[config.mk]
export PLATFORM = ihp-sg13g2
export DESIGN_NAME = hazard_ctrl_flat
export DESIGN_NICKNAME = d
export VERILOG_FILES = /design/src/rtl/hazard_ctrl_pkg.sv /design/src/rtl/hazard_ctrl_if.sv /design/src/rtl/hazard_ctrl_fwd_mux.sv /design/src/rtl/hazard_ctrl.sv /design/src/flat_wrapper.sv
export SDC_FILE = /design/constraint.sdc
export NUM_CORES = 1
export LEC_CHECK = 0
export BUFFER_PORTS_ARGS = -buffer_cell sg13g2_buf_2
export CORE_UTILIZATION = 30
export DETAILED_ROUTE_END_ITERATION = 7
export MAX_ROUTING_LAYER = Metal4
export RECOVER_POWER = 25
export SYNTH_ARGS = -nofsm -noshare
export SYNTH_HDL_FRONTEND = slang
export SYNTH_SLANG_ARGS = --single-unit
[constraint.sdc]
create_clock -name clk -period 2.65 [get_ports clk]
set_clock_uncertainty 0.1 [all_clocks]
set_input_delay 0.3975 -clock clk [delete_from_list [all_inputs] [get_ports clk]]
set_output_delay 0.3975 -clock clk [all_outputs]
set_load 0.01 [all_outputs]
[src/rtl/hazard_ctrl_pkg.sv]
// ---------------------------------------------------------------------------
// hazard_ctrl_pkg -- shared FSM encodings, register/source indices, ctrl struct
// Rev 1.0
// ---------------------------------------------------------------------------
`default_nettype none

package hazard_ctrl_pkg;

  localparam int DEF_DATA_W   = 32;
  localparam int DEF_ADDR_W   = 5;
  localparam int DEF_FWD_SRCS = 3;
  localparam int DEF_MD_LAT   = 4;

  localparam logic [0:0] ST_RUN     = 1'b0;
  localparam logic [0:0] ST_MD_WAIT = 1'b1;

  localparam int REG_ZERO = 0;

  localparam int SRC_EX  = 0;
  localparam int SRC_MEM = 1;
  localparam int SRC_WB  = 2;

  typedef struct packed {
    logic pc_stall;
    logic if_id_stall;
    logic id_ex_stall;
    logic id_ex_bubble;
    logic ex_mem_bubble;
    logic if_id_flush;
    logic md_busy;
    logic md_done;
  } hz_ctrl_t;

endpackage

`default_nettype wire

[src/rtl/hazard_ctrl_if.sv]
// ---------------------------------------------------------------------------
// hazard_ctrl_if -- pipeline <-> hazard controller bus (master = pipeline)
// Rev 1.0
// ---------------------------------------------------------------------------
`default_nettype none

interface hazard_ctrl_if
  import hazard_ctrl_pkg::*;
#(
  parameter int DATA_W   = DEF_DATA_W,
  parameter int ADDR_W   = DEF_ADDR_W,
  parameter int FWD_SRCS = DEF_FWD_SRCS
);

  logic [ADDR_W-1:0]          id_raddr1;
  logic [ADDR_W-1:0]          id_raddr2;
  logic                       id_rd_en1;
  logic                       id_rd_en2;
  logic [DATA_W-1:0]          rf_rdata1;
  logic [DATA_W-1:0]          rf_rdata2;
  logic [FWD_SRCS*ADDR_W-1:0] src_waddr;
  logic [FWD_SRCS-1:0]        src_we;
  logic [FWD_SRCS*DATA_W-1:0] src_data;
  logic [FWD_SRCS-1:0]        src_is_load;
  logic                       ex_md_start;
  logic                       id_branch_taken;

  logic [DATA_W-1:0]          id_rdata1;
  logic [DATA_W-1:0]          id_rdata2;
  logic                       pc_stall;
  logic                       if_id_stall;
  logic                       id_ex_stall;
  logic                       id_ex_bubble;
  logic                       ex_mem_bubble;
  logic                       if_id_flush;
  logic                       md_busy;
  logic                       md_done;

  modport master (
    output id_raddr1, id_raddr2, id_rd_en1, id_rd_en2, rf_rdata1, rf_rdata2,
           src_waddr, src_we, src_data, src_is_load, ex_md_start, id_branch_taken,
    input  id_rdata1, id_rdata2, pc_stall, if_id_stall, id_ex_stall,
           id_ex_bubble, ex_mem_bubble, if_id_flush, md_busy, md_done
  );

  modport slave (
    input  id_raddr1, id_raddr2, id_rd_en1, id_rd_en2, rf_rdata1, rf_rdata2,
           src_waddr, src_we, src_data, src_is_load, ex_md_start, id_branch_taken,
    output id_rdata1, id_rdata2, pc_stall, if_id_stall, id_ex_stall,
           id_ex_bubble, ex_mem_bubble, if_id_flush, md_busy, md_done
  );

endinterface

`default_nettype wire

[src/rtl/hazard_ctrl_fwd_mux.sv]
// ---------------------------------------------------------------------------
// hazard_ctrl_fwd_mux -- priority operand forwarding for one ID source operand
// Rev 1.0
// ---------------------------------------------------------------------------
`default_nettype none

module hazard_ctrl_fwd_mux
  import hazard_ctrl_pkg::*;
#(
  parameter int DATA_W   = DEF_DATA_W,
  parameter int ADDR_W   = DEF_ADDR_W,
  parameter int FWD_SRCS = DEF_FWD_SRCS
) (
  input  wire logic [ADDR_W-1:0]          raddr_i,
  input  wire logic [DATA_W-1:0]          rf_rdata_i,
  input  wire logic [FWD_SRCS*ADDR_W-1:0] src_waddr_i,
  input  wire logic [FWD_SRCS-1:0]        src_we_i,
  input  wire logic [FWD_SRCS*DATA_W-1:0] src_data_i,
  input  wire logic                       src_is_load0_i,
  output logic      [DATA_W-1:0]          rdata_o
);

  // Walk oldest to youngest so the lowest matching index wins; a load in EX
  // has no data yet and must never be forwarded.
  always_comb begin
    rdata_o = rf_rdata_i;
    for (int i = FWD_SRCS - 1; i >= 0; i--) begin
      if (src_we_i[i] && (src_waddr_i[i*ADDR_W +: ADDR_W] == raddr_i) &&
          !((i == SRC_EX) && src_is_load0_i)) begin
        rdata_o = src_data_i[i*DATA_W +: DATA_W];
      end
    end
    if (raddr_i == ADDR_W'(REG_ZERO)) begin
      rdata_o = '0;
    end
  end

endmodule

`default_nettype wire

[src/rtl/hazard_ctrl.sv]
// ---------------------------------------------------------------------------
// hazard_ctrl -- forwarding, load-use, mul/div stall FSM and branch flush
// Rev 1.0 -- optional perf counters via HAZARD_PERF_CNT_EN
// ---------------------------------------------------------------------------
`default_nettype none

module hazard_ctrl
  import hazard_ctrl_pkg::*;
#(
  parameter int DATA_W   = DEF_DATA_W,
  parameter int ADDR_W   = DEF_ADDR_W,
  parameter int FWD_SRCS = DEF_FWD_SRCS,
  parameter int MD_LAT   = DEF_MD_LAT
) (
  input  wire logic         clk,
  input  wire logic         rst,
  hazard_ctrl_if.slave      bus
`ifdef HAZARD_PERF_CNT_EN
  ,
  output logic      [31:0]  perf_stall_cnt,
  output logic      [31:0]  perf_flush_cnt
`endif
);

  localparam logic [3:0] MD_RELOAD = (MD_LAT >= 2) ? 4'(MD_LAT - 2) : 4'd0;

  logic [0:0] state_q, state_d;
  logic [3:0] cnt_q, cnt_d;
  logic       md_stall;
  logic       lu_hit;
  logic       load_use;
  hz_ctrl_t   ctrl;
  hz_ctrl_t   ctrl_gated;
  logic       unused_load_flags;

  logic [ADDR_W-1:0] ex_waddr;

  assign ex_waddr          = bus.src_waddr[SRC_EX*ADDR_W +: ADDR_W];
  assign unused_load_flags = ^bus.src_is_load;

  hazard_ctrl_fwd_mux #(
    .DATA_W   (DATA_W),
    .ADDR_W   (ADDR_W),
    .FWD_SRCS (FWD_SRCS)
  ) u_fwd1 (
    .raddr_i        (bus.id_raddr1),
    .rf_rdata_i     (bus.rf_rdata1),
    .src_waddr_i    (bus.src_waddr),
    .src_we_i       (bus.src_we),
    .src_data_i     (bus.src_data),
    .src_is_load0_i (bus.src_is_load[SRC_EX]),
    .rdata_o        (bus.id_rdata1)
  );

  hazard_ctrl_fwd_mux #(
    .DATA_W   (DATA_W),
    .ADDR_W   (ADDR_W),
    .FWD_SRCS (FWD_SRCS)
  ) u_fwd2 (
    .raddr_i        (bus.id_raddr2),
    .rf_rdata_i     (bus.rf_rdata2),
    .src_waddr_i    (bus.src_waddr),
    .src_we_i       (bus.src_we),
    .src_data_i     (bus.src_data),
    .src_is_load0_i (bus.src_is_load[SRC_EX]),
    .rdata_o        (bus.id_rdata2)
  );

  // The held mul/div op keeps ex_md_start high while waiting, so it is only
  // acted on from RUN.
  always_comb begin
    state_d  = state_q;
    cnt_d    = cnt_q;
    md_stall = 1'b0;
    ctrl     = '0;
    case (state_q)
      ST_RUN: begin
        if (bus.ex_md_start) begin
          if (MD_LAT == 1) begin
            ctrl.md_done = 1'b1;
          end else begin
            md_stall = 1'b1;
            cnt_d    = MD_RELOAD;
            state_d  = ST_MD_WAIT;
          end
        end
      end
      ST_MD_WAIT: begin
        ctrl.md_busy = 1'b1;
        if (cnt_q != 4'd0) begin
          md_stall = 1'b1;
          cnt_d    = cnt_q - 4'd1;
        end else begin
          ctrl.md_done = 1'b1;
          state_d      = ST_RUN;
        end
      end
      default: begin
        state_d = ST_RUN;
        cnt_d   = 4'd0;
      end
    endcase

    lu_hit = bus.src_we[SRC_EX] && bus.src_is_load[SRC_EX] &&
             (ex_waddr != ADDR_W'(REG_ZERO)) &&
             ((bus.id_rd_en1 && (bus.id_raddr1 == ex_waddr)) ||
              (bus.id_rd_en2 && (bus.id_raddr2 == ex_waddr)));
    load_use = (state_q == ST_RUN) && !md_stall && lu_hit;

    ctrl.pc_stall      = md_stall || load_use;
    ctrl.if_id_stall   = md_stall || load_use;
    ctrl.id_ex_stall   = md_stall;
    ctrl.id_ex_bubble  = load_use;
    ctrl.ex_mem_bubble = md_stall;
    ctrl.if_id_flush   = bus.id_branch_taken && !ctrl.if_id_stall;
  end

  // Control outputs are forced quiet for as long as reset is held.
  assign ctrl_gated = rst ? ctrl : '0;

  assign bus.pc_stall      = ctrl_gated.pc_stall;
  assign bus.if_id_stall   = ctrl_gated.if_id_stall;
  assign bus.id_ex_stall   = ctrl_gated.id_ex_stall;
  assign bus.id_ex_bubble  = ctrl_gated.id_ex_bubble;
  assign bus.ex_mem_bubble = ctrl_gated.ex_mem_bubble;
  assign bus.if_id_flush   = ctrl_gated.if_id_flush;
  assign bus.md_busy       = ctrl_gated.md_busy;
  assign bus.md_done       = ctrl_gated.md_done;

  always_ff @(posedge clk or negedge rst) begin
    if (!rst) begin
      state_q <= ST_RUN;
      cnt_q   <= 4'd0;
    end else begin
      state_q <= state_d;
      cnt_q   <= cnt_d;
    end
  end

`ifdef HAZARD_PERF_CNT_EN
  logic [31:0] perf_stall_q;
  logic [31:0] perf_flush_q;

  always_ff @(posedge clk or negedge rst) begin
    if (!rst) begin
      perf_stall_q <= 32'd0;
      perf_flush_q <= 32'd0;
    end else begin
      if (ctrl_gated.pc_stall && (perf_stall_q != 32'hFFFF_FFFF)) begin
        perf_stall_q <= perf_stall_q + 32'd1;
      end
      if (ctrl_gated.if_id_flush && (perf_flush_q != 32'hFFFF_FFFF)) begin
        perf_flush_q <= perf_flush_q + 32'd1;
      end
    end
  end

  assign perf_stall_cnt = perf_stall_q;
  assign perf_flush_cnt = perf_flush_q;
`endif

endmodule

`default_nettype wire
[src/flat_wrapper.sv]
// flat-port wrapper written by rule: the top's interface ports become plain ports
module hazard_ctrl_flat import hazard_ctrl_pkg::*;
#(
  parameter int DATA_W   = DEF_DATA_W,
  parameter int ADDR_W   = DEF_ADDR_W,
  parameter int FWD_SRCS = DEF_FWD_SRCS,
  parameter int MD_LAT   = DEF_MD_LAT
)
  (clk, rst, bus_id_raddr1, bus_id_raddr2, bus_id_rd_en1, bus_id_rd_en2, bus_rf_rdata1, bus_rf_rdata2, bus_src_waddr, bus_src_we, bus_src_data, bus_src_is_load, bus_ex_md_start, bus_id_branch_taken, bus_id_rdata1, bus_id_rdata2, bus_pc_stall, bus_if_id_stall, bus_id_ex_stall, bus_id_ex_bubble, bus_ex_mem_bubble, bus_if_id_flush, bus_md_busy, bus_md_done);
  hazard_ctrl_if #(.DATA_W(DATA_W), .ADDR_W(ADDR_W), .FWD_SRCS(FWD_SRCS)) bus_i ();
  input  wire logic clk;
  input  wire logic rst;
  input wire logic [$bits(bus_i.id_raddr1)-1:0] bus_id_raddr1;
  input wire logic [$bits(bus_i.id_raddr2)-1:0] bus_id_raddr2;
  input wire logic [$bits(bus_i.id_rd_en1)-1:0] bus_id_rd_en1;
  input wire logic [$bits(bus_i.id_rd_en2)-1:0] bus_id_rd_en2;
  input wire logic [$bits(bus_i.rf_rdata1)-1:0] bus_rf_rdata1;
  input wire logic [$bits(bus_i.rf_rdata2)-1:0] bus_rf_rdata2;
  input wire logic [$bits(bus_i.src_waddr)-1:0] bus_src_waddr;
  input wire logic [$bits(bus_i.src_we)-1:0] bus_src_we;
  input wire logic [$bits(bus_i.src_data)-1:0] bus_src_data;
  input wire logic [$bits(bus_i.src_is_load)-1:0] bus_src_is_load;
  input wire logic [$bits(bus_i.ex_md_start)-1:0] bus_ex_md_start;
  input wire logic [$bits(bus_i.id_branch_taken)-1:0] bus_id_branch_taken;
  output wire logic [$bits(bus_i.id_rdata1)-1:0] bus_id_rdata1;
  output wire logic [$bits(bus_i.id_rdata2)-1:0] bus_id_rdata2;
  output wire logic [$bits(bus_i.pc_stall)-1:0] bus_pc_stall;
  output wire logic [$bits(bus_i.if_id_stall)-1:0] bus_if_id_stall;
  output wire logic [$bits(bus_i.id_ex_stall)-1:0] bus_id_ex_stall;
  output wire logic [$bits(bus_i.id_ex_bubble)-1:0] bus_id_ex_bubble;
  output wire logic [$bits(bus_i.ex_mem_bubble)-1:0] bus_ex_mem_bubble;
  output wire logic [$bits(bus_i.if_id_flush)-1:0] bus_if_id_flush;
  output wire logic [$bits(bus_i.md_busy)-1:0] bus_md_busy;
  output wire logic [$bits(bus_i.md_done)-1:0] bus_md_done;
  assign bus_i.id_raddr1 = bus_id_raddr1;
  assign bus_i.id_raddr2 = bus_id_raddr2;
  assign bus_i.id_rd_en1 = bus_id_rd_en1;
  assign bus_i.id_rd_en2 = bus_id_rd_en2;
  assign bus_i.rf_rdata1 = bus_rf_rdata1;
  assign bus_i.rf_rdata2 = bus_rf_rdata2;
  assign bus_i.src_waddr = bus_src_waddr;
  assign bus_i.src_we = bus_src_we;
  assign bus_i.src_data = bus_src_data;
  assign bus_i.src_is_load = bus_src_is_load;
  assign bus_i.ex_md_start = bus_ex_md_start;
  assign bus_i.id_branch_taken = bus_id_branch_taken;
  assign bus_id_rdata1 = bus_i.id_rdata1;
  assign bus_id_rdata2 = bus_i.id_rdata2;
  assign bus_pc_stall = bus_i.pc_stall;
  assign bus_if_id_stall = bus_i.if_id_stall;
  assign bus_id_ex_stall = bus_i.id_ex_stall;
  assign bus_id_ex_bubble = bus_i.id_ex_bubble;
  assign bus_ex_mem_bubble = bus_i.ex_mem_bubble;
  assign bus_if_id_flush = bus_i.if_id_flush;
  assign bus_md_busy = bus_i.md_busy;
  assign bus_md_done = bus_i.md_done;
  hazard_ctrl #(.DATA_W(DATA_W), .ADDR_W(ADDR_W), .FWD_SRCS(FWD_SRCS), .MD_LAT(MD_LAT)) u_core (.clk(clk), .rst(rst), .bus(bus_i));
endmodule
[ihp-sg13g2_excerpts/config.mk]
# From ihp-sg13g2/config.mk (excerpt)
# The design's config.mk overrides what is set with ?=.
export DONT_USE_CELLS += \
sg13g2_lgcp_1 \
sg13g2_sighold \
sg13g2_slgcp_1 \
sg13g2_dfrbp_2
export CORE_MARGIN ?= 17.5
export PLACE_DENSITY ?= 0.65
export MIN_ROUTING_LAYER    ?= Metal2
export MAX_ROUTING_LAYER    ?= Metal5
[ihp-sg13g2_excerpts/tech.lef]
# From ihp-sg13g2/lef/sg13g2_tech.lef (excerpt)
LAYER Metal1
  TYPE ROUTING ;
  DIRECTION HORIZONTAL ;
  PITCH 0.42 ;
  WIDTH 0.16 ;
END Metal1
LAYER Metal2
  TYPE ROUTING ;
  DIRECTION VERTICAL ;
  PITCH 0.48 ;
  WIDTH 0.20 ;
END Metal2
LAYER Metal3
  TYPE ROUTING ;
  DIRECTION HORIZONTAL ;
  PITCH 0.42 ;
  WIDTH 0.20 ;
END Metal3
LAYER Metal4
  TYPE ROUTING ;
  DIRECTION VERTICAL ;
  PITCH 0.48 ;
  WIDTH 0.20 ;
END Metal4
LAYER Metal5
  TYPE ROUTING ;
  DIRECTION HORIZONTAL ;
  PITCH 0.42 ;
  WIDTH 0.20 ;
END Metal5
# From ihp-sg13g2/lef/sg13g2_stdcell.lef (excerpt)
SITE CoreSite
  CLASS CORE ;
  SIZE 0.48 BY 3.78 ;
END CoreSite
[ihp-sg13g2_excerpts/setRC.tcl]
# From ihp-sg13g2/setRC.tcl (excerpt)
# kohm/um and pF/um, for estimates until the routed wires are extracted.
set_layer_rc -layer Metal2 -resistance 2.53519E-03 -capacitance 1.69121E-04
set_layer_rc -layer Metal3 -resistance 1.54329E-03 -capacitance 1.82832E-04
set_layer_rc -layer Metal4 -resistance 6.31424E-04 -capacitance 1.66454E-04
set_layer_rc -layer Metal5 -resistance 6.84051E-04 -capacitance 8.57431E-05
set_wire_rc -signal -resistance 2.07259E-03 -capacitance 1.73072E-04
set_wire_rc -clock -resistance 2.48603E-03 -capacitance 1.44812E-04
[ihp-sg13g2_excerpts/cells.lib]
/* An excerpt, not the whole library; the values are those that the flow read. Cells: for some kinds
   of gate, the type with the most total area after synthesis of the first run. Some cells of the
   worst setup path after synthesis of the first run are included. Some of that path's arcs have
   their delay table, with only the index points near the path's slews and loads. Where several
   tables fit an arc's edges, the slowest sets its delay; tables that set no delay on this path are
   left out. Other cells, attributes and tables are omitted. */
/* ihp-sg13g2/lib/sg13g2_stdcell_typ_1p20V_25C.lib */
library (sg13g2_stdcell_typ_1p20V_25C) {
  delay_model : table_lookup;
  capacitive_load_unit (1,pf);
  leakage_power_unit : "1pW";
  time_unit : "1ns";
  voltage_unit : "1V";
  nom_temperature : 25;
  nom_voltage : 1.2;
  operating_conditions (sg13g2_stdcell_typ_1p20V_25C) {
    process : 1;
    temperature : 25;
    voltage : 1.2;
  }
  lu_table_template (TIMING_DELAY_7x7ds1) {
    variable_1 : input_net_transition;
    variable_2 : total_output_net_capacitance;
  }
  cell (sg13g2_a21oi_1) {
    area : 9.072;
    pin (Y) {
      direction : "output";
      function : "!((A1*A2)+B1)";
      timing () {
        related_pin : "A2";
        timing_sense : negative_unate;
        timing_type : combinational;
        cell_fall (TIMING_DELAY_7x7ds1) {
          index_1 ("0.0186, 0.0966, 0.174");
          index_2 ("0.001, 0.0234, 0.039");
          values ( \
            "0.0437264, 0.138243, 0.202253", \
            "0.0725252, 0.175583, 0.240124", \
            "0.0914559, 0.207923, 0.275062" \
          );
        }
      }
    }
    pin (A1) {
      direction : "input";
      capacitance : 0.00301392;
      rise_capacitance : 0.00298592;
      fall_capacitance : 0.00304192;
    }
    pin (A2) {
      direction : "input";
      capacitance : 0.00304949;
      rise_capacitance : 0.00309582;
      fall_capacitance : 0.00300316;
    }
    pin (B1) {
      direction : "input";
      capacitance : 0.00287829;
      rise_capacitance : 0.0029488;
      fall_capacitance : 0.00280779;
    }
  }
  cell (sg13g2_a221oi_1) {
    area : 14.5152;
    cell_leakage_power : 157.856;
    pin (Y) {
      direction : "output";
      function : "!((A1*A2)+(B1*B2)+C1)";
      timing () {
        related_pin : "A2";
        timing_sense : negative_unate;
        timing_type : combinational;
        when : "(A1 * B1 * !B2 * !C1)";
        cell_rise (TIMING_DELAY_7x7ds1) {
          index_1 ("0.0186, 0.0966");
          index_2 ("0.001, 0.0234");
          values ( \
            "0.118621, 0.318279", \
            "0.148888, 0.349803" \
          );
        }
      }
    }
    pin (A1) {
      direction : "input";
      capacitance : 0.00296655;
      rise_capacitance : 0.00294125;
      fall_capacitance : 0.00299185;
    }
    pin (A2) {
      direction : "input";
      capacitance : 0.00300247;
      rise_capacitance : 0.00305076;
      fall_capacitance : 0.00295419;
    }
    pin (B1) {
      direction : "input";
      capacitance : 0.00292453;
      rise_capacitance : 0.00291621;
      fall_capacitance : 0.00293285;
    }
    pin (B2) {
      direction : "input";
      capacitance : 0.00302059;
      rise_capacitance : 0.00308525;
      fall_capacitance : 0.00295594;
    }
    pin (C1) {
      direction : "input";
      capacitance : 0.0028559;
      rise_capacitance : 0.00293337;
      fall_capacitance : 0.00277843;
    }
  }
  cell (sg13g2_and3_1) {
    area : 12.7008;
    pin (X) {
      direction : "output";
      function : "(A*B*C)";
      timing () {
        related_pin : "B";
        timing_sense : positive_unate;
        timing_type : combinational;
        cell_rise (TIMING_DELAY_7x7ds1) {
          index_1 ("0.0966, 0.174, 0.3294");
          index_2 ("0.001, 0.0234");
          values ( \
            "0.129781, 0.205969", \
            "0.152556, 0.230409", \
            "0.186527, 0.267492" \
          );
        }
      }
    }
    pin (A) {
      direction : "input";
      capacitance : 0.00253572;
      rise_capacitance : 0.0025286;
      fall_capacitance : 0.00254283;
    }
    pin (B) {
      direction : "input";
      capacitance : 0.00251441;
      rise_capacitance : 0.00255653;
      fall_capacitance : 0.00247229;
    }
    pin (C) {
      direction : "input";
      capacitance : 0.00252248;
      rise_capacitance : 0.00257661;
      fall_capacitance : 0.00246835;
    }
  }
  cell (sg13g2_buf_8) {
    area : 23.5872;
    pin (X) {
      direction : "output";
      function : "A";
      timing () {
        related_pin : "A";
        timing_sense : positive_unate;
        timing_type : combinational;
        cell_rise (TIMING_DELAY_7x7ds1) {
          index_1 ("0.0186, 0.0966, 0.174");
          index_2 ("0.001, 0.1872");
          values ( \
            "0.0558704, 0.128711", \
            "0.0936785, 0.167695", \
            "0.118276, 0.194256" \
          );
        }
      }
    }
    pin (A) {
      direction : "input";
      capacitance : 0.00856578;
      rise_capacitance : 0.00870885;
      fall_capacitance : 0.00842272;
    }
  }
  cell (sg13g2_inv_1) {
    area : 5.4432;
    cell_leakage_power : 63.0032;
    pin (Y) {
      direction : "output";
      function : "!(A)";
    }
    pin (A) {
      direction : "input";
      capacitance : 0.00286745;
      rise_capacitance : 0.0029192;
      fall_capacitance : 0.00281571;
    }
  }
  cell (sg13g2_nand4_1) {
    area : 10.8864;
    cell_leakage_power : 91.5718;
    pin (Y) {
      direction : "output";
      function : "!(A*B*C*D)";
    }
    pin (A) {
      direction : "input";
      capacitance : 0.00287103;
      rise_capacitance : 0.00290247;
      fall_capacitance : 0.00283958;
    }
    pin (B) {
      direction : "input";
      capacitance : 0.00301034;
      rise_capacitance : 0.00310698;
      fall_capacitance : 0.00291369;
    }
    pin (C) {
      direction : "input";
      capacitance : 0.00302907;
      rise_capacitance : 0.00313842;
      fall_capacitance : 0.00291972;
    }
    pin (D) {
      direction : "input";
      capacitance : 0.00299934;
      rise_capacitance : 0.00312127;
      fall_capacitance : 0.00287742;
    }
  }
  cell (sg13g2_nor4_1) {
    area : 10.8864;
    pin (Y) {
      direction : "output";
      function : "!(A+B+C+D)";
      timing () {
        related_pin : "A";
        timing_sense : negative_unate;
        timing_type : combinational;
        cell_rise (TIMING_DELAY_7x7ds1) {
          index_1 ("0.0186, 0.0966");
          index_2 ("0.001, 0.0234");
          values ( \
            "0.11587, 0.382602", \
            "0.141161, 0.408673" \
          );
        }
      }
    }
    pin (A) {
      direction : "input";
      capacitance : 0.00298675;
      rise_capacitance : 0.0029524;
      fall_capacitance : 0.00302109;
    }
    pin (B) {
      direction : "input";
      capacitance : 0.003003;
      rise_capacitance : 0.00299387;
      fall_capacitance : 0.00301212;
    }
    pin (C) {
      direction : "input";
      capacitance : 0.00297233;
      rise_capacitance : 0.00298617;
      fall_capacitance : 0.00295848;
    }
    pin (D) {
      direction : "input";
      capacitance : 0.00283259;
      rise_capacitance : 0.00292446;
      fall_capacitance : 0.00274073;
    }
  }
  cell (sg13g2_o21ai_1) {
    area : 9.072;
    cell_leakage_power : 126.64;
    pin (Y) {
      direction : "output";
      function : "!((A1+A2)*B1)";
    }
    pin (A1) {
      direction : "input";
      capacitance : 0.00337155;
      rise_capacitance : 0.00346418;
      fall_capacitance : 0.00327892;
    }
    pin (A2) {
      direction : "input";
      capacitance : 0.0033406;
      rise_capacitance : 0.00352754;
      fall_capacitance : 0.00315366;
    }
    pin (B1) {
      direction : "input";
      capacitance : 0.00320963;
      rise_capacitance : 0.00329962;
      fall_capacitance : 0.00311964;
    }
  }
  cell (sg13g2_xor2_1) {
    area : 14.5152;
    pin (X) {
      direction : "output";
      function : "(A^B)";
      timing () {
        related_pin : "A";
        timing_sense : positive_unate;
        timing_type : combinational;
        when : "!B";
        cell_fall (TIMING_DELAY_7x7ds1) {
          index_1 ("0.0186, 0.0966");
          index_2 ("0.001, 0.0234, 0.039");
          values ( \
            "0.0876569, 0.14919, 0.184604", \
            "0.116582, 0.179129, 0.214719" \
          );
        }
      }
    }
    pin (A) {
      direction : "input";
      capacitance : 0.00574527;
      rise_capacitance : 0.00581365;
      fall_capacitance : 0.00567688;
    }
    pin (B) {
      direction : "input";
      capacitance : 0.00513561;
      rise_capacitance : 0.00521677;
      fall_capacitance : 0.00505445;
    }
  }
}
## After elaboration in Yosys (flattened, before gate mapping)

Cells that the tools add are included.

- Equal/unequal tests: 10
- Bitwise logic cells: 1
- Multiplexer cells: 17
- Add/subtract/negate cells: 1
- Reductions and logical operators: 26

Operator list:

| operator | count |
|---|---|
| 32-bit 2-to-1 mux | 8 |
| 5-bit equality test | 8 |
| 1-bit logical AND | 16 |
| 5-bit logical NOT | 2 |
| 4-bit 2-to-1 mux | 2 |
| 8-bit 2-to-1 mux | 1 |
| 4-bit one-hot mux with 2 select lines | 1 |
| 5-bit nonzero test | 1 |
| 2-bit inequality test (second input constant) | 2 |
| 4-bit nonzero test | 1 |
| 4-bit by 1-bit subtractor with 4-bit output (second input constant) | 1 |
| 1-bit logical NOT | 3 |
| 1-bit 2-to-1 mux | 3 |
| 1-bit logical OR | 2 |
| 2-bit 2-to-1 mux | 1 |
| 1-bit one-hot mux with 2 select lines | 1 |
| 2-bit AND reduction | 1 |
| 1-bit inverter | 1 |

- Word-level logic and storage cells: 57
- Input port bits: 197
- Bits in registers: 5
- Output and inout port bits: 72

## Logic depth before layout (Yosys ltp)

Gate-level depths: netlist of the first run.

- Depth in word-level cells: 10
- Gate-level depth with buffers: 7
- Mapped depth without buffers: 5

## Cells and area by module

Synthesis of the first run repeated with hierarchy kept, for this count alone.

- Cells, all modules: 579
- Area total of the unflattened synthesis: 6044.3 µm²

Modules (own cells, without submodules):

| module | seq. area each (µm²) | area each (µm²) | times used | cells each |
|---|---|---|---|---|
| hazard_ctrl_fwd_mux at u_core.u_fwd2 | 0.0 | 2776.6 | 1 | 289 |
| hazard_ctrl_fwd_mux at u_core.u_fwd1 | 0.0 | 2489.4 | 1 | 237 |
| hazard_ctrl | 244.9 | 778.3 | 1 | 53 |

## Worst setup path before layout of the first run

OpenSTA, ideal clock, no wires.

- Path type: input -> output
- Start point: input bus_id_raddr1[0]
- End point: output bus_id_rdata1[10]
- Path slack: 0.881 ns
- Buffers on the path: 2
- Data required time: 2.152 ns
- Data arrival time: 1.272 ns
- Cell stages on the path: 7
- Cell sequence: xor2_1 > nor4_1 > and3_1 > buf_4 > buf_8 > a21oi_1 > a221oi_1

- Cells in the longest elaborated chain, start to end: 6
- Elaborated cells on any way between the ends: 12
- Those cells by class: 3 x eq/ne; 4 x mux; 5 x reduce/logical

RTL lines:

| what | line | source |
|---|---|---|
| from (decl) | flat_wrapper.sv:13 | `input wire logic [$bits(bus_i.id_raddr1)-1:0] bus_id_raddr1;` |
| 5-bit equality test | hazard_ctrl_fwd_mux.sv:28 | `if (src_we_i[i] && (src_waddr_i[i*ADDR_W +: ADDR_W] == raddr_i) &&` |
| 1-bit logical AND | hazard_ctrl_fwd_mux.sv:28 |  |
| 32-bit 2-to-1 mux (3 in series) | hazard_ctrl_fwd_mux.sv:28 |  |
| 32-bit 2-to-1 mux (*) | hazard_ctrl_fwd_mux.sv:33 | `if (raddr_i == ADDR_W'(REG_ZERO)) begin` |
| to (decl) | flat_wrapper.sv:25 | `output wire logic [$bits(bus_i.id_rdata1)-1:0] bus_id_rdata1;` |

Mark *: on every way between the ends. The rest lies on a longest branch, timed or not.

## Final worst setup path of the first run

- Start point: input bus_id_raddr1[0]
- End point: output bus_id_rdata1[12]

The elaborated chain is that of the path after synthesis.

## The excerpt's cells in the synthesized netlist of the first run

Instances and area:

| cell | count | area of all instances (µm²) |
|---|---|---|
| a221oi_1 | 64 | 929.0 |
| nand4_1 | 65 | 707.6 |
| a21oi_1 | 66 | 598.8 |
| o21ai_1 | 66 | 598.8 |
| inv_1 | 102 | 555.2 |
| buf_8 | 23 | 542.5 |
| xor2_1 | 13 | 188.7 |
| and3_1 | 8 | 101.6 |
| nor4_1 | 6 | 65.3 |
| types not in the excerpt (19) | 213 | 2150.0 |
| total | 626 | 6437.4 |

## Slew, load and delay along the worst setup path after synthesis of the first run

OpenSTA, ideal clock, no wires.

- Path type: input -> output
- Input arrival: 0.3975 ns

Arcs:

| cell | timing arc | edge in and out | input transition (ns) | fanout | output load (pF) | arc delay (ns) | arrival at the output (ns) |
|---|---|---|---|---|---|---|---|
| xor2_1 | A->X | fall->fall | 0.0000 | 1 | 0.0030 | 0.0863 | 0.4838 |
| nor4_1 | A->Y | fall->rise | 0.0369 | 2 | 0.0057 | 0.1775 | 0.6612 |
| and3_1 | B->X | rise->rise | 0.1574 | 1 | 0.0039 | 0.1576 | 0.8188 |
| buf_4 | A->X | rise->rise | 0.0380 | 5 | 0.0323 | 0.1069 | 0.9257 |
| buf_8 | A->X | rise->rise | 0.0495 | 10 | 0.0310 | 0.0826 | 1.0084 |
| a21oi_1 | A2->Y | rise->fall | 0.0302 | 1 | 0.0030 | 0.0564 | 1.0647 |
| a221oi_1 | A2->Y | fall->rise | 0.0392 | 1 | 0.0100 | 0.2070 | 1.2717 |

- Data arrival time: 1.2717 ns
- Data required time: 2.1525 ns
- Path slack: 0.8808 ns

==> run_results.csv, run 1 <==
group,metric,value,unit
run_status,run_status,"finished clean",
yosys,yosys-top-cells-area,"a221oi_1 (14%), nand4_1 (11%), nand3_1 (9.9%)",
floorplan,chipHeight,181.5,um
route,finalWirelength,27280,um
worst_setup_path,crit_buf_inv,4,
clock_network,clkTransAtPathRegs,0.02,ns
worst_setup_path,arrival,1.85,ns
yosys,syn_avg_cell_area,10.28,sq um
yosys,synth_ff_type,"dfrbpq_1",
placed_design,dp_hpwl,23800,um
sta,rsz0062_at_grt,"false",
clock_network,clock-sinks,5,
global_routing,grt_pass1_vias,5831,
power_and_ir_drop,power_density,94.23,nW/um^2
placed_design,place_congestion,0.7428,
yosys,syn-cell-area,6437,sq um
worst_setup_path,path_cells,"buf_2 > xor2_1 > nor4_1 > and3_1 > buf_2 > buf_2 > a21oi_1 > a221oi_1 > buf_2",
worst_setup_path,path_delay_family,"buffers and inverters",
yosys,synth_top_area_share,14.43,%
layout,drive_gt1_share,30.31,%
worst_setup_path,cp_num_cells,9,
sta,finalSetupViolations,0,
clock_network,htreeDepth,1,
global_routing,grt_pass1_wl,40310,um
yosys,synth_area_leader_cell,"a221oi_1",
clock_network,insertion_delay,0.12,ns
sta,fin_crit,2.345,ns
placed_design,post-place-cells,910,
global_routing,grt_max_degree,9,
placed_design,numPortBuffers,266,
route,drc,0,
sta,slew_viol_final,0,
power_and_ir_drop,p_leak,0.7866,uW
layout,final_cell_area,8657,sq um
sta,tightest_slew,0.4704,ns
layout,fin_cells,914,
yosys,synth_cell_type_count,28,
worst_setup_path,crit_fanout,8,
worst_setup_path,cp-end-kind,"output pin",
worst_setup_path,cp-start-kind,"input pin",
job,cap_violations,0,
sta,drv_fanout,0,
yosys,ys_warn_count,1,
sta,hold_violations,0,
power_and_ir_drop,p_total,815.7,uW
sta,fin_crit_sh,88.47,%
route,vias_per_cell,6.150,
clock_network,cts_setup_buffers,0,
yosys,seq_area_frac_synth,3.805,%
floorplan,die_w,181.5,um
clock_network,cts_resized,0,
clock_network,cts_hold_buf,0,
global_routing,antenna_found_initial,0,
worst_setup_path,critPathKind,"input pin to output pin",
yosys,syn_nets,823,
floorplan,pin_count,269,
worst_setup_path,crit_start,"bus_id_raddr1[0]",
floorplan,start_util,30.71,%
worst_setup_path,cp_slowest_cell,"and3_1",
worst_setup_path,worstSetupEndpoint,"bus_id_rdata1[12]",
yosys,synth_cells,626,
sta,finalWorstSetupSlack,0.3055,ns
layout,area_delta_synth_final,34.47,%
yosys,yosysMostFrequentCell,"inv_1",
clock_network,cts_buffer_depth,2,
worst_setup_path,r2r_slack,1.69,ns
worst_setup_path,critical_path.most_common_cell,"buf_2",
layout,fin_nets,1112,
floorplan,n_tap_cell,0,
clock_network,root_buffer,"buf_8",
placed_design,place_ws,0.3408,ns
floorplan,die_area,32940,sq um
sta,fin_tns_setup,0,ns
route,first_pass_iters,6,
route,drt-initial-drc-count,386,
global_routing,grt.total_usage,14.79,%
floorplan,placementRows,38,
worst_setup_path,reg2regPathDepth,4,
yosys,synthTopCellsByCount,"inv_1 (102), nand3_1 (70), a21oi_1 (66), o21ai_1 (66), nand4_1 (65)",
global_routing,grt_overflow,0,
floorplan,coreArea,20960,sq um
worst_setup_path,slowest_delay,0.27,ns
clock_network,cts_buffers,3,
worst_setup_path,critPathRequiredTime,2.15,ns
route,wl_per_cell,29.85,um
yosys,ys_ff_latch,5,
placed_design,placedInstanceArea,8600,sq um
clock_network,tritoncts,"done",
worst_setup_path,r2r-start,"u_core.cnt_q[0]",
worst_hold_path,hold_class,"flip-flop to flip-flop",
sta,fmax,426.5,MHz
layout,antennaDiodeCount,0,
route,via_count,5621,
sta,slew_headroom,81.24,%
route,ant_nets,0,
power_and_ir_drop,vdd_drop_max,0.9483,mV
worst_setup_path,worst_r2r_endpoint,"u_core.cnt_q[1]",
==> worst min path at each step <==
stage                                from               to  slack, ns  cells after the start
after floorplan           u_core.cnt_q[3]  u_core.cnt_q[3]       0.16                      1
after global placement    u_core.cnt_q[3]  u_core.cnt_q[3]       0.18                      1
after detailed placement  u_core.cnt_q[3]  u_core.cnt_q[3]       0.19                      1
after CTS                 u_core.cnt_q[3]  u_core.cnt_q[3]       0.19                      1
after global routing      u_core.cnt_q[3]  u_core.cnt_q[3]       0.20                      1
final                     u_core.cnt_q[3]  u_core.cnt_q[3]       0.19                      1
==> cells in the final DEF (no fill, tap or decap), drive strengths merged <==
cell	count
inv	103
or3	2
nor3	4
nand2	3
a22oi	3
a221oi	64
dfrbpq	5
xor2	13
nor4	6
xnor2	18
a21oi	66
nor2	39
o21ai	66
mux2	1
nand4	65
nand3	70
and2	3
and3	8
nand2b	4
buf	367
nor2b	4
==> routing by layer <==
layer   share of wire (%)  vias up  global-route usage (%)  routed length (um)
Metal5                  0        -                       -                   0
Metal1                  -     2835                       -                   -
Metal4                4.6        0                  0.1230                1263
Metal2                 49     2562                   26.06               13490
Metal3                 46      224                   17.37               12530
==> where the power goes <==
group | internal [uW] | switching (uW) | total (uW)
Sequential | 133 | 18.7 | 152
Combinational | 249 | 305 | 554
Clock | 84.0 | 24.8 | 109
Total | 466 | 349 | 816
==> per-stage QoR <==
step / utilization (%) / hold slack [ns]
floorplan: - / 0.1638
global placement: 41.03 / 0.1807
detailed placement: 41.03 / 0.1853
CTS: 41.40 / 0.1899
global route: 41.30 / 0.1971
finish: 41.30 / 0.1883
==> final cells by class <==
cell class,count,area [sq um]
clock buffer,3,70.76
clock inverter,1,5.443
fill,1507,12300
inverter,102,555.2
multi-input combinational,439,4621
sequential,5,244.9
timing repair buffer,364,3159
==> state kept, by name, indices dropped and copies added, names as in the netlist <==
signal / cells
u_core.state_q: 1
u_core.cnt_q: 4
==> logic make-up after synthesis <==
kind of cell | Yosys count | synth area share [%]
buffers and inverters | 182 | 24.41
AOI/OAI and AO/OA | 199 | 33.54
xor gates and xnor gates | 31 | 6.990
DFF | 5 | 3.805
and+or+nand+nor | 208 | 30.98
muxes | 1 | 0.2819
Note: power is estimated with default switching activity, not from simulation.
==> inputs of run 2 (changes only) <==
--- a/config.mk
+++ b/config.mk
@@ -9,7 +9,9 @@
 export CORE_UTILIZATION = 30
 export DETAILED_ROUTE_END_ITERATION = 7
 export MAX_ROUTING_LAYER = Metal4
+export PLACE_DENSITY = 0.67
 export RECOVER_POWER = 25
 export SYNTH_ARGS = -nofsm -noshare
 export SYNTH_HDL_FRONTEND = slang
+export SYNTH_HIERARCHICAL = 1
 export SYNTH_SLANG_ARGS = --single-unit
==> run_results.csv, run 2 <==
group,metric,value,unit
run_status,run_status,"finished clean",
yosys,syn_nets,776,
worst_setup_path,crit_start,"bus_id_raddr1[4]",
yosys,yosysMostFrequentCell,"inv_1",
layout,largest_reg_flops,4,
power_and_ir_drop,p_leak,0.7357,uW
yosys,synth.area.mux_share,9.906,%
power_and_ir_drop,power_density,94.20,nW/um^2
layout,reg_top3,"u_core/cnt_q (4), u_core/state_q (1)",
global_routing,grt_pass1_vias,5264,
layout,regMostFlops,"u_core/cnt_q",
layout,drive_gt1_share,31.56,%
global_routing,grt_max_degree,9,
yosys,synth_area_leader_cell,"a221oi_1",
clock_network,clkTransAtPathRegs,0.02,ns
sta,holdWs,0.2053,ns
yosys,ys_ff_latch,5,
floorplan,n_tap_cell,0,
job,cap_violations,0,
yosys,synth_cells,579,
layout,antennaDiodeCount,0,
power_and_ir_drop,vdd_drop_max,1.126,mV
route,via_count,5066,
floorplan,coreArea,19800,sq um
layout,final_common_cell,"buf_2",
yosys,synthXorXnorAreaFrac,9.846,%
sta,fmax,414.9,MHz
placed_design,place_congestion,0.7556,
floorplan,chipHeight,177.0,um
worst_setup_path,critPathRequiredTime,2.15,ns
route,ant_nets,0,
clock_network,htreeDepth,1,
route,finalWirelength,24970,um
clock_network,insertion_delay,0.12,ns
clock_network,clock-sinks,5,
placed_design,numPortBuffers,266,
yosys,synth_cell_type_count,28,
worst_setup_path,critPathKind,"input pin to output pin",
worst_setup_path,r2r-start,"u_core/state_q",
global_routing,grt_pass1_wl,36770,um
clock_network,cts_buffer_depth,2,
clock_network,cts_hold_buf,0,
worst_setup_path,cp-end-kind,"output pin",
worst_hold_path,hold_start,"u_core/cnt_q[3]",
yosys,syn-cell-area,6046,sq um
worst_setup_path,crit_fanout,8,
yosys,synth_compound_area_share,31.71,%
sta,rsz0062_at_grt,"false",
clock_network,cts_resized,0,
yosys,seq_area_frac_synth,4.053,%
floorplan,die_w,177.0,um
route,wl_per_cell,28.87,um
yosys,synth_comb_area_leader,"compound AO/OA/AOI/OAI gates",
clock_network,cts_setup_buffers,0,
layout,area_delta_synth_final,40.10,%
layout,final_cell_mix,"buf_2 (265), inv_1 (133), buf_1 (76)",
route,drt-metal2-wl,12610,um
worst_hold_path,hold_class,"flip-flop to flip-flop",
layout,final_util,42.77,%
sta,fin_crit,2.410,ns
route,drt-initial-drc-count,368,
sta,hold_violations,0,
floorplan,start_util,30.53,%
worst_setup_path,r2r_slack,1.75,ns
floorplan,die_area,31310,sq um
route,wl_metal3,11660,um
worst_setup_path,cp-start-kind,"input pin",
yosys,synthTopCellsByCount,"inv_1 (132), nor3_1 (68), a221oi_1 (64), o21ai_1 (64), buf_1 (45)",
sta,drv_fanout,0,
route,vias_per_cell,5.857,
yosys,synth_top_area_share,15.37,%
route,drc,0,
yosys,synth_ff_type,"dfrbpq_1",
layout,final_cell_area,8470,sq um
route,metal4_length,695,um
sta,finalSetupViolations,0,
yosys,syn_avg_cell_area,10.44,sq um
global_routing,antenna_found_initial,0,
clock_network,cts_buffers,3,
floorplan,pin_count,269,
layout,fin_nets,1063,
placed_design,dp_hpwl,21680,um
clock_network,root_buffer,"buf_8",
floorplan,placementRows,37,
sta,slew_viol_final,0,
worst_setup_path,arrival,1.91,ns
global_routing,grt.total_usage,14.12,%
yosys,yosys-top-cells-area,"a221oi_1 (15%), inv_1 (12%), nor3_1 (10%)",
global_routing,grt_overflow,0,
route,first_pass_iters,4,
yosys,ys_warn_count,6,
clock_network,tritoncts,"done",
sta,fin_tns_setup,0,ns
sta,fin_crit_sh,90.95,%
yosys,yosys.area_share.simple,22.60,%
sta,tightest_slew,0.4294,ns
placed_design,placedInstanceArea,8428,sq um
sta,slew_headroom,82.88,%
[run 2: worst paths after layout]
path                                      to  depth (start not counted)
min in group asynchronous    u_core/cnt_q[2]                          2
setup reg to reg             u_core/cnt_q[1]                          4
hold reg to reg              u_core/cnt_q[3]                          1
max in group asynchronous     u_core/state_q                          2
hold / removal               u_core/cnt_q[3]                          1
setup / recovery           bus_id_rdata1[27]                         10
[run 2: routing by layer]
metal	GRT usage (%)	share of wire (%)	up-vias
Metal4	0	2.8	0
Metal1	-	-	2589
Metal5	-	0	-
Metal2	24.56	51	2337
Metal3	16.96	47	140
[run 2: final cells by class]
class | instances | area (sq um)
clock buffers | 3 | 70.76
clock inverters | 1 | 5.443
fillers | 1375 | 11330
inverters | 132 | 718.5
multi-input cells | 382 | 4460
flip-flops and latches | 5 | 244.9
repair buffers | 342 | 2970
[run 2: critical path: stages]
cell and delay (ns):
buf_2 0.10, xor2_1 0.12, nor4_1 0.18, nand4_1 0.26, buf_1 0.21, buf_1 0.18
buf_1 0.18, o21ai_1 0.12, a221oi_1 0.06, buf_2 0.11
[run 2: power breakdown]
part           internal, uW  switching, uW  total [uW]
Sequential              133           20.5         153
Combinational           257            277         534
Clock                  84.0           26.2         111
[run 2: kinds of logic (layout without fill, tap and decap cells)]
group / count (synthesis) / in the layout
flops: 5 / 5
mux: 33 / 33
compound gates: 166 / 166
xor+xnor: 41 / 41
simple gates: 142 / 142
buf+inv: 192 / 478
[run 2: per-stage QoR]
step / total power (uW) / worst slack (ns) / std cells
floorplan: 426.6 / 0.8179 / 579
global placement: 685.2 / 0.2441 / 861
detailed placement: 689.9 / 0.2153 / 861
CTS: 802.9 / 0.2141 / 865
global route: 861.6 / 0.02423 / 865
finish: 797.8 / 0.2398 / 865
==> inputs of run 3 (changes only) <==
--- a/config.mk
+++ b/config.mk
@@ -6,12 +6,12 @@
 export NUM_CORES = 1
 export LEC_CHECK = 0
 export BUFFER_PORTS_ARGS = -buffer_cell sg13g2_buf_2
+export CORE_MARGIN = 20
 export CORE_UTILIZATION = 30
 export DETAILED_ROUTE_END_ITERATION = 7
 export MAX_ROUTING_LAYER = Metal4
-export PLACE_DENSITY = 0.67
+export PLACE_DENSITY = 0.66
 export RECOVER_POWER = 25
 export SYNTH_ARGS = -nofsm -noshare
 export SYNTH_HDL_FRONTEND = slang
-export SYNTH_HIERARCHICAL = 1
 export SYNTH_SLANG_ARGS = --single-unit
==> run_results.csv, run 3 (synthesized netlist as in run 1, its figures left out) <==
group,metric,value,unit
global_routing,antenna_found_initial,0,
route,vias_per_cell,6.193,
layout,reg_top3,"u_core.cnt_q (4), u_core.state_q (1)",
sta,hold_violations,0,
job,cap_violations,0,
route,first_pass_iters,5,
clock_network,cts_buffers,3,
floorplan,die_w,186.5,um
sta,fin_tns_setup,0,ns
clock_network,clock-sinks,5,
power_and_ir_drop,vdd_drop_max,1.348,mV
clock_network,tritoncts,"done",
worst_setup_path,critPathKind,"input pin to output pin",
worst_setup_path,path_cells,"buf_2 > xor2_1 > nor4_1 > and3_1 > buf_2 > buf_2 > a21oi_1 > a221oi_1 > buf_2",
floorplan,n_tap_cell,0,
worst_setup_path,r2r-start,"u_core.cnt_q[0]",
run_status,run_status,"finished clean",
clock_network,cts_hold_buf,0,
worst_hold_path,hold_class,"flip-flop to flip-flop",
route,via_count,5685,
clock_network,cts_setup_buffers,0,
placed_design,dp_hpwl,24740,um
clock_network,root_buffer,"buf_8",
worst_setup_path,crit_buf_inv,4,
route,wl_per_cell,30.46,um
power_and_ir_drop,p_total,825.1,uW
layout,final_common_cell,"buf_2",
worst_setup_path,crit_fanout,8,
floorplan,placementRows,38,
power_and_ir_drop,power_density,95.04,nW/um^2
worst_hold_path,hold_start,"u_core.cnt_q[3]",
global_routing,grt_pass1_vias,5758,
clock_network,clkTransAtPathRegs,0.02,ns
route,metal4_length,1293,um
sta,slew_headroom,82.46,%
floorplan,chipHeight,186.5,um
route,drt-metal2-wl,13680,um
sta,fin_crit_sh,87.94,%
global_routing,grt_max_degree,9,
worst_setup_path,reg2regPathDepth,4,
worst_setup_path,cp-end-kind,"output pin",
layout,area_delta_synth_final,34.86,%
worst_setup_path,slowest_delay,0.32,ns
global_routing,grt.total_usage,14.13,%
route,drc,0,
sta,fin_crit,2.330,ns
global_routing,grt_overflow,0,
route,finalWirelength,27960,um
clock_network,cts_buffer_depth,2,
worst_setup_path,worst_r2r_endpoint,"u_core.cnt_q[1]",
placed_design,numPortBuffers,266,
power_and_ir_drop,p_leak,0.7923,uW
layout,regMostFlops,"u_core.cnt_q",
floorplan,coreArea,20960,sq um
layout,drive_gt1_share,30.28,%
placed_design,place_congestion,0.7149,
layout,largest_reg_flops,4,
route,wl_metal3,12980,um
worst_setup_path,critPathRequiredTime,2.15,ns
layout,fin_nets,1116,
worst_setup_path,cp-start-kind,"input pin",
worst_hold_path,min_path_cells,1,
sta,tightest_slew,0.4397,ns
sta,finalSetupViolations,0,
route,ant_nets,0,
clock_network,htreeDepth,1,
worst_hold_path,min_to,"u_core.cnt_q[3]",
route,drt-initial-drc-count,469,
worst_setup_path,path_delay_family,"buffers and inverters",
floorplan,die_area,34780,sq um
sta,slew_viol_final,0,
floorplan,start_util,30.71,%
clock_network,cts_resized,0,
worst_setup_path,r2r_slack,1.66,ns
worst_setup_path,cp_slowest_cell,"and3_1",
layout,antennaDiodeCount,0,
sta,drv_fanout,0,
floorplan,pin_count,269,
layout,fill_cells,1469,
layout,final_cell_mix,"buf_2 (270), inv_1 (103), buf_1 (96)",
sta,rsz0062_at_grt,"false",
sta,fmax,429.1,MHz
clock_network,insertion_delay,0.12,ns
worst_setup_path,arrival,1.83,ns
global_routing,grt_pass1_wl,39790,um
worst_setup_path,critical_path.most_common_cell,"buf_2",
run 3: power by group:
part	internal (uW)	total [uW]	switching (uW)
Clock	84.0	111	26.0
Sequential	133	151	17.8
Combinational	250	563	313
Total	468	825	357
run 3: cell type report:
type                            count  area (sq um)  area share (%)
Timing Repair Buffer              368          3184           36.68
Inverter                          102         555.2           6.395
Clock buffer                        3         70.76          0.8150
Sequential cell                     5         244.9           2.821
Multi-Input combinational cell    439          4621           53.23
Clock inverter                      1         5.443         0.06270
run 3: how the worst max path moves through the flow:
stage / from / end / slack [ns] / cells after the start
2_1_floorplan: bus_id_raddr1[0] / bus_id_rdata1[10] / 0.88 / 7
3_3_place_gp: bus_id_raddr1[0] / bus_id_rdata1[28] / 0.35 / 9
3_5_place_dp: bus_id_raddr1[3] / bus_id_rdata1[18] / 0.34 / 9
5_1_grt: bus_id_raddr1[3] / bus_id_rdata1[18] / 0.18 / 9
4_1_cts: bus_id_raddr1[3] / bus_id_rdata1[18] / 0.33 / 9
6_report: bus_id_raddr1[3] / bus_id_rdata1[27] / 0.32 / 9
run 3: routing by layer:
metal	vias to the layer above	part of all wire (%)	GRT usage, %
Metal5	-	0	-
Metal4	0	4.6	0.07843
Metal3	230	46	17.05
Metal2	2608	49	24.42
Metal1	2847	-	-
run 3: metrics by stage:
stage / cell area [sq um] / utilization, % / hold slack (ns) / setup WS [ns] / instances
after CTS: 8702 / 41.52 / 0.1914 / 0.3340 / 918
after detailed placement: 8626 / 41.15 / 0.1867 / 0.3398 / 914
final: 8682 / 41.42 / 0.1914 / 0.3195 / 918
after floorplan: 6437 / - / 0.1638 / 0.8808 / 626
after global routing: 8682 / 41.42 / 0.2052 / 0.1794 / 918
after global placement: 8626 / 41.15 / 0.1799 / 0.3478 / 914
